**src/rtl/asip_pipe_pkg.sv**
```systemverilog
// Shared definitions for the ASIP vector pipeline boundary registers.
// Contents:
//   LANES_DEFAULT, DATA_SIZE_DEFAULT, REG_ADDR_DEFAULT - default configuration
//   ex_mem_payload_t - EX->MEM payload layout at the default configuration
//   ex_mem_payload_width() - payload width for any lane/data/address setting
// Field order, LSB first: result, neg, zero, rd, reg_we, mem_rd, mem_wr, set_flags.
package asip_pipe_pkg;

  localparam int LANES_DEFAULT     = 4;
  localparam int DATA_SIZE_DEFAULT = 8;
  localparam int REG_ADDR_DEFAULT  = 4;

  typedef struct packed {
    logic                                       set_flags;
    logic                                       mem_wr;
    logic                                       mem_rd;
    logic                                       reg_we;
    logic [REG_ADDR_DEFAULT-1:0]                rd;
    logic [LANES_DEFAULT-1:0]                   zero;
    logic [LANES_DEFAULT-1:0]                   neg;
    logic [LANES_DEFAULT*DATA_SIZE_DEFAULT-1:0] result;
  } ex_mem_payload_t;

  // Same layout as ex_mem_payload_t, sized for a parameterized instance.
  function automatic int ex_mem_payload_width(input int lanes, input int data_size,
                                              input int reg_addr_size);
    return lanes * data_size + 2 * lanes + reg_addr_size + 4;
  endfunction

endpackage

```
**src/rtl/pipe_skid_buffer.sv**
```systemverilog
// Generic 2-entry ready/valid skid buffer.
// The main entry drives the output; the skid entry absorbs the one transfer
// that arrives while main is stalled, so in_ready_o can be a pure register.
// Ports:
//   clk, rst_n    - clock, asynchronous active-low reset
//   flush_i       - synchronous drop of both entries; input ignored this cycle
//   in_valid_i    - upstream offers in_data_i
//   in_ready_o    - registered, high while the skid entry is empty
//   in_data_i     - upstream payload
//   out_valid_o   - main entry valid
//   out_ready_i   - downstream accepts
//   out_data_o    - main entry payload
module pipe_skid_buffer #(
  parameter int WIDTH = 8
) (
  input  logic             clk,
  input  logic             rst_n,
  input  logic             flush_i,
  input  logic             in_valid_i,
  output logic             in_ready_o,
  input  logic [WIDTH-1:0] in_data_i,
  output logic             out_valid_o,
  input  logic             out_ready_i,
  output logic [WIDTH-1:0] out_data_o
);

  logic             main_valid_q, main_valid_d;
  logic             skid_valid_q, skid_valid_d;
  logic [WIDTH-1:0] main_data_q,  main_data_d;
  logic [WIDTH-1:0] skid_data_q,  skid_data_d;
  logic             in_xfer, out_xfer;

  assign in_ready_o  = !skid_valid_q;
  assign out_valid_o = main_valid_q;
  assign out_data_o  = main_data_q;

  assign in_xfer  = in_valid_i && !skid_valid_q && !flush_i;
  assign out_xfer = main_valid_q && out_ready_i;

  always_comb begin
    main_valid_d = main_valid_q;
    skid_valid_d = skid_valid_q;
    main_data_d  = main_data_q;
    skid_data_d  = skid_data_q;
    if (out_xfer && skid_valid_q) begin
      // Skid drains into main; no input can arrive because in_ready_o is low.
      main_valid_d = 1'b1;
      skid_valid_d = 1'b0;
      main_data_d  = skid_data_q;
    end else if (in_xfer && (!main_valid_q || out_xfer)) begin
      // Main empty or draining this edge: new entry goes straight to main.
      main_valid_d = 1'b1;
      main_data_d  = in_data_i;
    end else if (in_xfer) begin
      // Main stalled: park the new entry in skid.
      skid_valid_d = 1'b1;
      skid_data_d  = in_data_i;
    end else if (out_xfer) begin
      main_valid_d = 1'b0;
    end
    // Payload may keep stale data; only the valids need clearing.
    if (flush_i) begin
      main_valid_d = 1'b0;
      skid_valid_d = 1'b0;
    end
  end

  always_ff @(posedge clk or negedge rst_n) begin
    if (!rst_n) begin
      main_valid_q <= 1'b0;
      skid_valid_q <= 1'b0;
      main_data_q  <= '0;
      skid_data_q  <= '0;
    end else begin
      main_valid_q <= main_valid_d;
      skid_valid_q <= skid_valid_d;
      main_data_q  <= main_data_d;
      skid_data_q  <= skid_data_d;
    end
  end

endmodule

```
**src/rtl/ex_mem_skid_reg.sv**
```systemverilog
// EX->MEM pipeline boundary register for the vector ASIP.
// Buffers per-lane ALU results, flags and control through a 2-entry skid
// buffer, and owns the architectural condition-flag register.
// Ports:
//   clk, rst_n          - clock, asynchronous active-low reset
//   flush               - squash all buffered entries at the next edge
//   ex_valid/ex_ready   - execute-side handshake (ex_ready registered)
//   ex_result           - lane i at [i*dataSize +: dataSize]
//   ex_neg, ex_zero     - per-lane ALU flags
//   ex_rd, ex_reg_we, ex_mem_rd, ex_mem_wr, ex_set_flags - control payload
//   mem_valid/mem_ready - memory-side handshake
//   mem_result, mem_rd, mem_reg_we, mem_mem_rd, mem_mem_wr - head entry payload
//   flag_neg, flag_zero - architectural flags for branch logic
module ex_mem_skid_reg
  import asip_pipe_pkg::*;
#(
  parameter int dataSize    = DATA_SIZE_DEFAULT,
  parameter int lanes       = LANES_DEFAULT,
  parameter int regAddrSize = REG_ADDR_DEFAULT
) (
  input  logic                      clk,
  input  logic                      rst_n,
  input  logic                      flush,
  input  logic                      ex_valid,
  output logic                      ex_ready,
  input  logic [lanes*dataSize-1:0] ex_result,
  input  logic [lanes-1:0]          ex_neg,
  input  logic [lanes-1:0]          ex_zero,
  input  logic [regAddrSize-1:0]    ex_rd,
  input  logic                      ex_reg_we,
  input  logic                      ex_mem_rd,
  input  logic                      ex_mem_wr,
  input  logic                      ex_set_flags,
  output logic                      mem_valid,
  input  logic                      mem_ready,
  output logic [lanes*dataSize-1:0] mem_result,
  output logic [regAddrSize-1:0]    mem_rd,
  output logic                      mem_reg_we,
  output logic                      mem_mem_rd,
  output logic                      mem_mem_wr,
  output logic [lanes-1:0]          flag_neg,
  output logic [lanes-1:0]          flag_zero
);

  localparam int PW       = ex_mem_payload_width(lanes, dataSize, regAddrSize);
  localparam int RES_W    = lanes * dataSize;
  localparam int NEG_LSB  = RES_W;
  localparam int ZERO_LSB = NEG_LSB + lanes;
  localparam int RD_LSB   = ZERO_LSB + lanes;
  localparam int WE_BIT   = RD_LSB + regAddrSize;
  localparam int MRD_BIT  = WE_BIT + 1;
  localparam int MWR_BIT  = WE_BIT + 2;
  localparam int SF_BIT   = WE_BIT + 3;

  logic [PW-1:0]    in_pl, head_pl;
  logic [lanes-1:0] flag_neg_q,  flag_neg_d;
  logic [lanes-1:0] flag_zero_q, flag_zero_d;
  logic             out_xfer;

  assign in_pl = {ex_set_flags, ex_mem_wr, ex_mem_rd, ex_reg_we, ex_rd,
                  ex_zero, ex_neg, ex_result};

  pipe_skid_buffer #(
    .WIDTH(PW)
  ) u_skid (
    .clk        (clk),
    .rst_n      (rst_n),
    .flush_i    (flush),
    .in_valid_i (ex_valid),
    .in_ready_o (ex_ready),
    .in_data_i  (in_pl),
    .out_valid_o(mem_valid),
    .out_ready_i(mem_ready),
    .out_data_o (head_pl)
  );

  assign mem_result = head_pl[RES_W-1:0];
  assign mem_rd     = head_pl[RD_LSB +: regAddrSize];
  assign mem_reg_we = head_pl[WE_BIT];
  assign mem_mem_rd = head_pl[MRD_BIT];
  assign mem_mem_wr = head_pl[MWR_BIT];

  // Not gated by flush: the memory stage has already consumed this entry.
  assign out_xfer = mem_valid && mem_ready;

  always_comb begin
    flag_neg_d  = flag_neg_q;
    flag_zero_d = flag_zero_q;
    if (out_xfer && head_pl[SF_BIT]) begin
      flag_neg_d  = head_pl[NEG_LSB +: lanes];
      flag_zero_d = head_pl[ZERO_LSB +: lanes];
    end
  end

  always_ff @(posedge clk or negedge rst_n) begin
    if (!rst_n) begin
      flag_neg_q  <= '0;
      flag_zero_q <= '0;
    end else begin
      flag_neg_q  <= flag_neg_d;
      flag_zero_q <= flag_zero_d;
    end
  end

  assign flag_neg  = flag_neg_q;
  assign flag_zero = flag_zero_q;

endmodule

```
**config.mk**
```make
export PLATFORM = asap7
export DESIGN_NAME = ex_mem_skid_reg
export DESIGN_NICKNAME = d
export VERILOG_FILES = /design/src/rtl/asip_pipe_pkg.sv /design/src/rtl/pipe_skid_buffer.sv /design/src/rtl/ex_mem_skid_reg.sv
export SDC_FILE = /design/constraint.sdc
export NUM_CORES = 1
export LEC_CHECK = 0
export ABC_AREA = 1
export ABC_CLOCK_PERIOD_IN_PS = 880
export BUFFER_PORTS_ARGS = -buffer_cell BUFx2_ASAP7_75t_R
export CORE_MARGIN = 0.5
export CORE_UTILIZATION = 45
export CORNER = WC
export CTS_CLUSTER_DIAMETER = 40
export DETAILED_ROUTE_END_ITERATION = 8
export MAX_ROUTING_LAYER = M5
export PLACE_DENSITY = 0.68
export SKIP_LAST_GASP = 1
export SYNTH_ARGS = -nofsm -noshare
export SYNTH_HDL_FRONTEND = slang
export SYNTH_SLANG_ARGS = --single-unit
```
**constraint.sdc**
```tcl
# times in ps, capacitances in fF
create_clock -name clk -period 880 [get_ports clk]
set_input_delay 176 -clock clk [delete_from_list [all_inputs] [get_ports clk]]
set_output_delay 176 -clock clk [all_outputs]
set_load 2 [all_outputs]
```
* Word level (Yosys, flattened, before mapping) *
Index checks and enable logic that the tools add are counted.

cells by class
  eq/ne operators = 2
  multiplexer cells = 11
  bitwise operators = 2
  reduce and logical (&&, ||, !) cells = 16

operators with widths
  cell                                                    count
  2-to-1 mux 48 bit                                       2
  2-to-1 mux 1 bit                                        9
  logical AND 1 bit                                       6
  inequality test 4 bit (second input constant)           1
  AND reduction 2 bit                                     2
  nonzero test 4 bit                                      1
  zero test 1 bit                                         3
  inequality test 3 x 2 -> 1 bit (second input constant)  1
  AND reduction 3 bit                                     1
  nonzero test 3 bit                                      1
  NOT 1 bit                                               2
  nonzero test 2 bit                                      1
  logical OR 1 bit                                        1

word-level totals
  register bits = 106
  input port bits = 53
  output and inout port bits = 49
  logic and storage cells = 37

* Depth between registers and ports, before layout *
Gate-level depths: netlist of run 1.

  depth in word-level cells = 7
  depth in mapped cells = 8
  gate-level depth less buffers = 6

* Cells and area by module *
Synthesis of run 1 repeated with hierarchy kept, for this count alone.

second synthesis, totals
  cell total of the unflattened synthesis = 628
  area total of the unflattened synthesis = 84.724 µm²

modules (own cells, without submodules)
  module            instances  cells each  area each (µm²)
  pipe_skid_buffer  1          584         78.440
  ex_mem_skid_reg   1          44          6.284

* Least setup slack after synthesis of run 1 *
Ideal clock, no wire load.

  kind = input-to-reg
  start = input mem_ready
  end = register u_skid.main_data_q[27], in the netlist u_skid.out_data_o[27]
  arrival = 428.5 ps
  required time = 843.5 ps
  setup slack = 415.0 ps
  cell stages on the path = 8
  buffers on the path = 3
  cell sequence = BUFx3 -> OAI21x1 -> INVx1 -> NAND2x1 -> BUFx4f -> BUFx3 -> NAND3x1 -> NAND2x1

on the way
  word-level cells in the longest chain between the ends = 4
  elaborated cells on any way between the ends = 6
  those cells by class = 1 x mux; 5 x reduce/logical

ends and longest elaborated chain
  element                       RTL line                source
  from (decl)                   ex_mem_skid_reg.sv:35   input logic mem_ready,
  logical AND 1 bit *           pipe_skid_buffer.sv:38  assign out_xfer = main_valid_q && out_ready_i;
  logical OR 1 bit              pipe_skid_buffer.sv:50  end else if (in_xfer && (!main_valid_q || out_xfer)) begin
  logical AND 1 bit             pipe_skid_buffer.sv:50
  nonzero test 2 bit (no line)  --
  to (signal assigned)          pipe_skid_buffer.sv:77  main_data_q <= main_data_d;
  to (decl)                     pipe_skid_buffer.sv:29  logic [WIDTH-1:0] main_data_q, main_data_d;

Every way passes the cells marked *; elsewhere a longest branch is shown, timed or not.
A chain may end at the register's enable or synchronous reset.

* Worst setup path after layout of run 1 *
  start = register u_skid.skid_valid_q
  end = register u_skid.main_data_q[27], in the netlist u_skid.out_data_o[27]

on the way
  word-level cells in the longest chain between the ends = 5
  elaborated cells on any way between the ends = 7
  those cells by class = 1 x mux; 6 x reduce/logical

ends and longest elaborated chain
  element                          RTL line                source
  from (decl)                      pipe_skid_buffer.sv:28  logic skid_valid_q, skid_valid_d;
  from (signal assigned)           pipe_skid_buffer.sv:76  skid_valid_q <= skid_valid_d;
  zero test 1 bit                  pipe_skid_buffer.sv:37  assign in_xfer = in_valid_i && !skid_valid_q && !flush_i;
  logical AND 1 bit (2 in series)  pipe_skid_buffer.sv:37
  logical AND 1 bit                pipe_skid_buffer.sv:50
  nonzero test 2 bit (no line)     --

Several ways; a longest one is shown, not always the timed one.

==> impl_results.md, run 1 <==
- CP Class: flop to flop
- Maximum vdd drop: 0.878 mV
- CP arrival: 692 ps
- Synth warn: 1
- # H-tree levels: 3
- Nets: 860
- Area growth syn-to-layout: 12.8%
- Seq/Total Area, Yosys: 44.2%
- M3 wire len: 848 um
- Skew final: 7.37 ps
- Syn Area/Cell: 0.138 um2
- Io pins: 102
- Post-synthesis cell count: 660
- Clock buffer depth: 2
- Antenna Nets Post-Route: 0
- Top cells by count, synth: 108 x INVx1, 106 x DFFASRHQNx1, 98 x OAI21x1
- Max Fclk: 1.60 GHz
- Outcome: completed
- Clk pwr share: 20.4%
- Multi-input logic area: 39.8 um2
- Max_cap viols: 0
- Post-CTS Setup Bufs: 0
- Count of final setup violators: 0
- GRT Overall Usage: 11.5%
- Vias/cell: 6.18
- Root Driver: BUFx4
- DR pass1 iterations: 3
- Total grt overflow: 0
- Internal cell power: 0.000201 W
- IO Port Bufs: 101
- Post-synthesis register bit count: 106
- Post-CTS Hold Buffers: 0
- Leading area contributor after synthesis: DFFASRHQNx1
- DRC Markers: 0
- Wire per inst: 1.75 um
- CP Capture Type: flop
- Core ar.: 199 um2
- Ant. Diodes: 0
- DR WL M4: 91 um
- DIE AREA: 231 um2
- GP Congestion: 0.574
- Leak: 808 nW
- HP Class: flop to flop
- Final period util: 71.1%
- Largest net degree at the start of global routing: 73
- DP Wirelength: 1090 um
- Clock Sinks: 106
- Die Width: 15.2 um
- First-pass GRT wire length: 2610 um
- Chip height: 15.2 um
- Fin. max-slew vios: 0
- Final min period: 625 ps
- Cts repair resizes: 0
- WL M2: 587 um
- Post-Syn Area: 90.9 um2
- CP Launch Type: flop
- Number of global-route vias before repair: 5608
- CTS tree: done
- Share of cells above drive strength 1: 16.4%
- Setup TNS Final: 0 ps
- Critical Path RT: 947 ps
- Post-Route WL: 1600 um
- Top FF cell, synth: DFFASRHQNx1
- Slew headroom: 5.80%
- Worst-path fanout max: 42
- # fillers: 1096
- Row Count: 52
- Top cells by area, synth: DFFASRHQNx1 44%, OAI21x1 13%, NAND2x1 9.3%, NAND3x1 8.5%, AOI21x1 6.2%
- Switching Share: 33.5%
- CTS Buf Count: 9
- Sw Pwr: 0.000102 W
- Clock Pin Slew Worst Setup and Hold Paths: 45 ps
- Slew @ Worst Pin: 301 ps
- Sequential cell area: 40.2 um2
- Count of cell types in the netlist: 17
- Drt initial violations: 106
- Sequential Power Share: 51.6%
- Via count: 5658
- Final core occ: 51.7%
- Worst skew pair latency: 97 ps
- Ys async rst share: 100%
- Pwr per Cell Area: 2950 mW/mm2
- Initial Utilization: 45.8%
- Comb power frac: 28.0%
- Area share of the largest cell type after synthesis: 44.2%
- Leading cell type by number of instances after synthesis: INVx1
- Final Hold Vio Count: 0
- RSZ-0062 raised after global routing: no
cell families after synthesis:
group / synth area share, %
AO/OA/AOI/OAI: 19.7
AND/OR/NAND/NOR: 24.1
buffers and inverters: 12.0
flip-flops: 44.2
other: 0.0481
registers in the layout, indices dropped and copies added (netlist names):
| signal | cells |
|---|---|
| flag_neg | 4 |
| flag_zero | 4 |
| u_skid.out_data_o | 48 |
| u_skid.out_valid_o | 1 |
| u_skid.skid_data_q | 48 |
| u_skid.skid_valid_q | 1 |
worst paths after layout:
check,depth (start not counted),slack [ps],to,from
worst max-delay path,6,255,u_skid.out_data_o[27]$_DFFE_PN0P_,u_skid.skid_valid_q$_DFFE_PN0P_
worst min-delay path,1,84,u_skid.skid_data_q[27]$_DFFE_PN0P_,u_skid.skid_data_q[27]$_DFFE_PN0P_
worst max register to register,6,255,u_skid.out_data_o[27]$_DFFE_PN0P_,u_skid.skid_valid_q$_DFFE_PN0P_
worst min register to register,1,84,u_skid.skid_data_q[27]$_DFFE_PN0P_,u_skid.skid_data_q[27]$_DFFE_PN0P_
max in group asynchronous,2,588,u_skid.out_data_o[20]$_DFFE_PN0P_,rst_n
min in group asynchronous,1,92,u_skid.out_data_o[10]$_DFFE_PN0P_,rst_n
power by group through the flow:
stage | Sequential, W | Clock (W) | Combinational [W]
2_1_floorplan | 0.000157 | 0 | 0.0000681
3_3_place_gp | 0.000159 | 0 | 0.0000843
3_5_place_dp | 0.000160 | 0 | 0.0000855
4_1_cts | 0.000157 | 0.0000634 | 0.0000859
5_1_grt | 0.000158 | 0.0000666 | 0.0000902
6_report | 0.000156 | 0.0000619 | 0.0000848
layout make-up:
cell class / instances / area share [%]
Inverter: 109 / 4.70
Clock inverter: 1 / 0.0710
Sequential cell: 106 / 39.2
Tie cell: 106 / 4.52
Multi-Input combinational cell: 364 / 38.8
Tap cell: 104 / 2.96
Timing Repair Buffer: 111 / 8.14
Clock buffer: 15 / 1.65
cells in the final DEF, fill, tap and decap left out:
cell | Yosys | routed
INVx1 | 108 | 107
NAND3x1 | 48 | 48
BUFx3 | 12 | 2
BUFx5 | 0 | 3
TIEHIx1 | 1 | 106
AND2x2 | 2 | 2
NAND3x2 | 1 | 1
BUFx8 | 0 | 2
BUFx10 | 0 | 1
AND3x1 | 3 | 3
BUFx2 | 66 | 107
AO21x1 | 9 | 9
INVx3 | 1 | 3
DFFASRHQNx1 | 106 | 106
NAND2x1 | 97 | 97
OA21x2 | 1 | 1
BUFx6f | 0 | 1
NOR2x1 | 57 | 57
BUFx4 | 0 | 10
AOI21x1 | 48 | 48
OAI21x1 | 98 | 98
critical path, cell delays in order (launching register included):
cell and delay [ps]:
DFFASRHQNx1 117, INVx3 93, NAND3x2 84, OAI21x1 73
BUFx5 136, OAI21x1 45, NAND2x1 24
routing by layer:
layer  part of all wire (%)  global-route usage, %  vias up
M7                        0                      -        -
M6                        0                      -        0
M5                      4.5                   3.37        0
M4                      5.7                   1.48       71
M3                       53                   19.2      246
M2                       37                   18.9     3153
M1                        -                      -     2188
per-stage QoR:
stage | cell area [um2] | worst slack, ps | total power, W | std cells | hold WS [ps]
4_1_cts | 103 | 257 | 0.000306 | 916 | 84.7
2_1_floorplan | 95.5 | 415 | 0.000225 | 765 | 82.5
3_3_place_gp | 101 | 280 | 0.000243 | 900 | 84.4
3_5_place_dp | 101 | 263 | 0.000245 | 900 | 85.4
5_1_grt | 103 | 232 | 0.000315 | 916 | 84.4
6_report | 103 | 255 | 0.000303 | 916 | 83.9
No activity file was read; power rests on OpenSTA's default activity.
==> inputs of run 2 (changes only) <==
- ABC_CLOCK_PERIOD_IN_PS: 880 -> 583
- clock period: 880 -> 583 ps (I/O delays scaled with it)
==> impl_results.md, run 2 (synthesis results as in run 1) <==
- Clock Sinks: 106 (unchanged)
- Leak: 829 nW (+2.6%)
- RSZ-0062 raised after global routing: no
- WL M2: 594 um (+1.2%)
- # H-tree levels: 3 (unchanged)
- DR pass1 iterations: 3 (unchanged)
- GP Congestion: 0.560 (-2.4%)
- Wire per inst: 1.77 um (+1.1%)
- DP Wirelength: 1090 um (+0.16%)
- Final Hold Vio Count: 0 (unchanged)
- First-pass GRT wire length: 2710 um (+3.8%)
- Worst-path fanout max: 28 (-33%)
- Final core occ: 51.9% (+0.29 points)
- DRC Markers: 0 (unchanged)
- Setup TNS Final: 0 ps (unchanged)
- Ant. Diodes: 0 (unchanged)
- Fin. max-slew vios: 0 (unchanged)
- CP Launch Type: flop
- Total grt overflow: 0 (unchanged)
- CTS Buf Count: 9 (unchanged)
- # fillers: 1089 (-0.64%)
- Nets: 864 (+0.47%)
- Vias/cell: 6.32 (+2.4%)
- Root Driver: BUFx4
- DR WL M4: 92 um (+1.1%)
- Maximum vdd drop: 1.38 mV (+57%)
- CP arrival: 530 ps (-162 ps)
- Share of cells above drive strength 1: 16.7% (+0.31 points)
- DIE AREA: 231 um2 (unchanged)
- Area growth syn-to-layout: 13.5%
- Chip height: 15.2 um (unchanged)
- Total power: 0.000458 W (+51%)
- Max Fclk: 2.28 GHz (+43%)
- M3 wire len: 874 um (+3.1%)
- Io pins: 102 (unchanged)
- Pwr per Cell Area: 4440 mW/mm2 (+50%)
- Top sig layer: M5
- Count of final setup violators: 0 (unchanged)
- Row Count: 52 (unchanged)
- Post-Route WL: 1620 um (+1.4%)
- Clock Pin Slew Worst Setup and Hold Paths: 49 ps (+4 ps)
- Via count: 5812 (+2.7%)
- Most frequent cells in the layout: 107 x INVx1, 106 x DFFASRHQNx1, 106 x TIEHIx1
- Number of global-route vias before repair: 5737 (+2.3%)
- Max stage delay on crit path: 137 ps (+2 ps)
- Antenna Nets Post-Route: 0 (unchanged)
- Slew @ Worst Pin: 262 ps (-39.8 ps)
- Initial Utilization: 45.8% (unchanged)
- Drt initial violations: 125 (+18%)
- Skew final: 8.30 ps (+0.930 ps)
- Most common cell after layout, fill and taps aside: INVx1
- CP Class: flop to flop
- Max_cap viols: 0 (unchanged)
- Final period util: 75.2% (+4.1 points)
- Post-CTS Hold Buffers: 0 (unchanged)
- Cts repair resizes: 0 (unchanged)
- Worst skew pair latency: 97 ps (about the same)
- CP max stage cell: BUFx2
- CP cell instances: INVx3 > NAND3x2 > BUFx2 > NOR2x1 > OAI21x1 > NAND2x1
- HP Class: input port to flop
- Largest net degree at the start of global routing: 60 (-18%)
- IO Port Bufs: 101 (unchanged)
- Core ar.: 199 um2 (unchanged)
- Post-CTS Setup Bufs: 0 (unchanged)
- CP Capture Type: flop
- Outcome: completed
- Die Width: 15.2 um (unchanged)
- Slew headroom: 18.2% (+12 points)
- CTS tree: done
- GRT Overall Usage: 11.8% (+0.30 points)
- Critical Path RT: 675 ps (-272 ps)
- Final min period: 438 ps (-187 ps)
- Clock buffer depth: 2 (unchanged)
-- run 2: cell count changes in the layout (fill, tap and decap cells not counted), sizes merged --
| cell | change |
|---|---|
| INV | +2 |
| BUF | +1 |
-- run 2: worst max-delay path: cells and delay by family (launching register included) --
family / cells / cell delay (ps)
AO/OA/AOI/OAI: 1 / 28
flip-flops: 1 / 120
AND/OR/NAND/NOR: 3 / 103
buffers and inverters: 2 / 168
-- run 2: routing by layer --
layer / vias to the layer above / GRT usage (%)
M1: 2195 / -
M6: 0 / -
M2: 3280 / 19.7
M3: 262 / 19.8
M7: - / -
M4: 75 / 1.55
M5: 0 / 3.05
-- run 2: power breakdown --
part | leakage (nW) | switching (W) | total [W] | internal (W)
clock network | 30.5 | 0.0000546 | 0.0000942 | 0.0000396
logic | 542 | 0.0000717 | 0.000128 | 0.0000557
registers | 257 | 0.0000289 | 0.000236 | 0.000207
-- run 2: path summary, 6_finish.rpt --
| check | endpoint | slack, ps | cells past startpoint | from |
|---|---|---|---|---|
| worst min-delay path | u_skid.skid_data_q[22]$_DFFE_PN0P_ | 43 | 3 | ex_result[22] |
| max in group asynchronous | u_skid.skid_data_q[9]$_DFFE_PN0P_ | 349 | 2 | rst_n |
| worst min register to register | u_skid.skid_data_q[15]$_DFFE_PN0P_ | 84 | 1 | u_skid.skid_data_q[15]$_DFFE_PN0P_ |
| min in group asynchronous | u_skid.out_data_o[12]$_DFFE_PN0P_ | 54 | 1 | rst_n |
| worst max-delay path | u_skid.out_data_o[12]$_DFFE_PN0P_ | 145 | 6 | u_skid.out_valid_o$_DFFE_PN0P_ |
| worst max register to register | u_skid.out_data_o[12]$_DFFE_PN0P_ | 145 | 6 | u_skid.out_valid_o$_DFFE_PN0P_ |
-- run 2: cell type report --
class                      instances  area [um2]  area share [%]
sequential                       106        40.2            38.9
multi-input combinational        364        39.8            38.6
timing repair buffer             115        8.94            8.66
inverter                         109        4.83            4.68
tie                              106        4.64            4.49
tap                              104        3.03            2.94
clock buffer                      12        1.50            1.46
clock inverter                     3       0.248           0.240
-- run 2: metrics by stage --
| stage | area, um2 | worst slack (ps) | cells | hold WS, ps |
|---|---|---|---|---|
| 2_1_floorplan | 95.5 | 177 | 765 | 82.5 |
| 3_3_place_gp | 101 | 138 | 904 | 84.4 |
| 3_5_place_dp | 101 | 130 | 904 | 85.3 |
| 4_1_cts | 103 | 146 | 919 | 40.6 |
| 5_1_grt | 103 | 129 | 919 | 36.9 |
| 6_report | 103 | 145 | 919 | 43.0 |
==> inputs of run 3 (changes only) <==
- ABC_CLOCK_PERIOD_IN_PS: 583 -> 370
- PLACE_DENSITY: 0.68 -> 0.7
- clock period: 583 -> 370 ps (I/O delays scaled with it)
==> impl_results.md, run 3 (synthesis results as in run 1) <==
- DIE AREA: 231 um2 (unchanged)
- IO Port Bufs: 101 (unchanged)
- Max_cap viols: 0 (unchanged)
- Post-Route WL: 1610 um (-0.80%)
- CP Class: flop to flop
- Largest net degree at the start of global routing: 41 (-32%)
- HP Class: input port to flop
- CP Capture Type: flop
- Fin cells: 987 (+7.4%)
- Worst skew pair latency: 97 ps (about the same)
- Most common cell after layout, fill and taps aside: BUFx2
- Leak: 1020 nW (+23%)
- Antenna Nets Post-Route: 0 (unchanged)
- Clock buffer depth: 2 (unchanged)
- Io pins: 102 (unchanged)
- Slew @ Worst Pin: 158 ps (-104 ps)
- Fin. max-slew vios: 0 (unchanged)
- Row Count: 52 (unchanged)
- Worst-path fanout max: 8 (-71%)
- Maximum vdd drop: 2.25 mV (+63%)
- Via count: 5932 (+2.1%)
- Total power: 0.000757 W (+65%)
- GRT Overall Usage: 11.3% (-0.48 points)
- Count of final setup violators: 0 (unchanged)
- Final Hold Vio Count: 0 (unchanged)
- CP cell instances: BUFx3 > OAI21x1 > INVx2 > NAND2x2 > BUFx6f > BUFx12f > NAND3x2 > NAND2x1
- RSZ-0062 raised after global routing: yes
- CTS tree: done
- Placed insts: 924 (+2.2%)
- Die Width: 15.2 um (unchanged)
- Hold Path Depth: 3 (unchanged)
- Total grt overflow: 0 (unchanged)
- Most frequent cells in the layout: 142 x BUFx2, 106 x INVx1, 106 x DFFASRHQNx1, 106 x TIEHIx1, 98 x OAI21x1
- CP arrival: 436 ps (-94 ps)
- Ant. Diodes: 0 (unchanged)
- Reg2reg setup slack: 5 ps (-140 ps)
- # H-tree levels: 3 (unchanged)
- GP Congestion: 0.561 (+0.12%)
- Slew headroom: 50.7% (+32 points)
- CP delay by family, top: buffers and inverters
- Share of cells above drive strength 1: 24.9% (+8.2 points)
- Pwr per Cell Area: 6700 mW/mm2 (+51%)
- Nets: 931 (+7.8%)
- CP bufs+invs: 4 (+2)
- Vias/cell: 6.01 (-5.0%)
- Outcome: completed
- Core ar.: 199 um2 (unchanged)
- Clock Sinks: 106 (unchanged)
- CP Launch Type: flop
- DP Wirelength: 1110 um (+1.3%)
- Root Driver: BUFx4
- Wire per inst: 1.63 um (-7.6%)
- CP max stage cell: DFFASRHQNx1
- Worst R2R Path Depth: 8 (+2)
- Max stage delay on crit path: 104 ps (-33 ps)
- Skew final: 6.44 ps (-1.86 ps)
- DRC Markers: 0 (unchanged)
- Final min period: 365 ps (-73.2 ps)
- Chip height: 15.2 um (unchanged)
- CTS Buf Count: 9 (unchanged)
- First-pass GRT wire length: 2570 um (-5.2%)
- Max Fclk: 2.74 GHz (+20%)
- WP depth: 8 (+2)
- DR pass1 iterations: 4 (+1)
- Drt initial violations: 179 (+43%)
- Area growth syn-to-layout: 24.2%
- Critical Path RT: 441 ps (-234 ps)
- Clock Pin Slew Worst Setup and Hold Paths: 43 ps (-6 ps)
- Initial Utilization: 45.8% (unchanged)
- Final period util: 98.7% (+24 points)
- Number of global-route vias before repair: 5497 (-4.2%)
[run 3: changes by cell type in the layout (fill, tap and decap cells not counted), sizes merged]
cell,delta
BUF,+69
INV,-1
[run 3: per-stage QoR]
step                      worst slack (ps)  setup TNS [ps]  instance area [um2]  utilization [%]  hold slack, ps
after detailed placement             -3.09           -13.7                  104             52.3            85.1
final                                 4.76               0                  113             56.9            6.93
after CTS                            -3.84           -3.84                  107             54.0          0.0256
after global placement               -3.85           -17.9                  104             52.3            84.3
after floorplan                      -3.70           -85.8                 95.7                -            45.8
after global routing                 -11.2            -196                  113             56.9           0.540
[run 3: repair_timing]
item                                    4_1_cts  5_1_grt
hold endpoints to repair                     34       19
gates resized for setup                       3       55
setup buffers                                 0        5
endpoints found under the setup margin       17       58
cloned                                        0        5
hold buffers                                 18       19
pin swaps                                     0       17
[run 3: worst reg2reg max path: stages, from the launching register on]
cell and delay [ps]:
DFFASRHQNx1 104, BUFx3 43, OAI21x1 28, INVx2 19, NAND2x2 33, BUFx6f 38, BUFx12f 34, NAND3x2 20
NAND2x1 20
[run 3: path summary, 6_finish.rpt]
check	endpoint	start
setup reg to reg	u_skid.out_data_o[8]$_DFFE_PN0P_	u_skid.out_valid_o$_DFFE_PN0P_
hold / removal	u_skid.skid_data_q[24]$_DFFE_PN0P_	ex_result[24]
min in group asynchronous	u_skid.out_data_o[9]$_DFFE_PN0P_	rst_n
max in group asynchronous	u_skid.skid_data_q[31]$_DFFE_PN0P_	rst_n
setup / recovery	u_skid.out_data_o[8]$_DFFE_PN0P_	u_skid.out_valid_o$_DFFE_PN0P_
hold reg to reg	u_skid.skid_data_q[24]$_DFFE_PN0P_	u_skid.skid_data_q[24]$_DFFE_PN0P_
[run 3: area by class of cell]
| class | count | area [um2] |
|---|---|---|
| Multi-Input combinational cell | 364 | 41.6 |
| Sequential cell | 106 | 40.2 |
| Fill cell | 1114 | 85.7 |
| Clock buffer | 14 | 1.88 |
| Tie cell | 106 | 4.64 |
| Clock inverter | 2 | 0.160 |
| Inverter | 109 | 4.86 |
| Timing Repair Buffer | 182 | 16.6 |
| Tap cell | 104 | 3.03 |
[run 3: routing by layer]
layer / routed length (um) / global-route usage (%) / up-vias
M5: 61 / 2.80 / 0
M1: - / - / 2322
M7: 0 / - / -
M3: 811 / 17.5 / 248
M4: 97 / 1.62 / 73
M2: 639 / 20.6 / 3289
M6: 0 / - / 0
[run 3: power by group]
| part | switching (W) | total, W | leakage [nW] | internal [W] |
|---|---|---|---|---|
| combinational | 0.000120 | 0.000222 | 728 | 0.000102 |
| clock | 0.0000861 | 0.000163 | 36.7 | 0.0000771 |
| sequential | 0.0000457 | 0.000371 | 257 | 0.000325 |
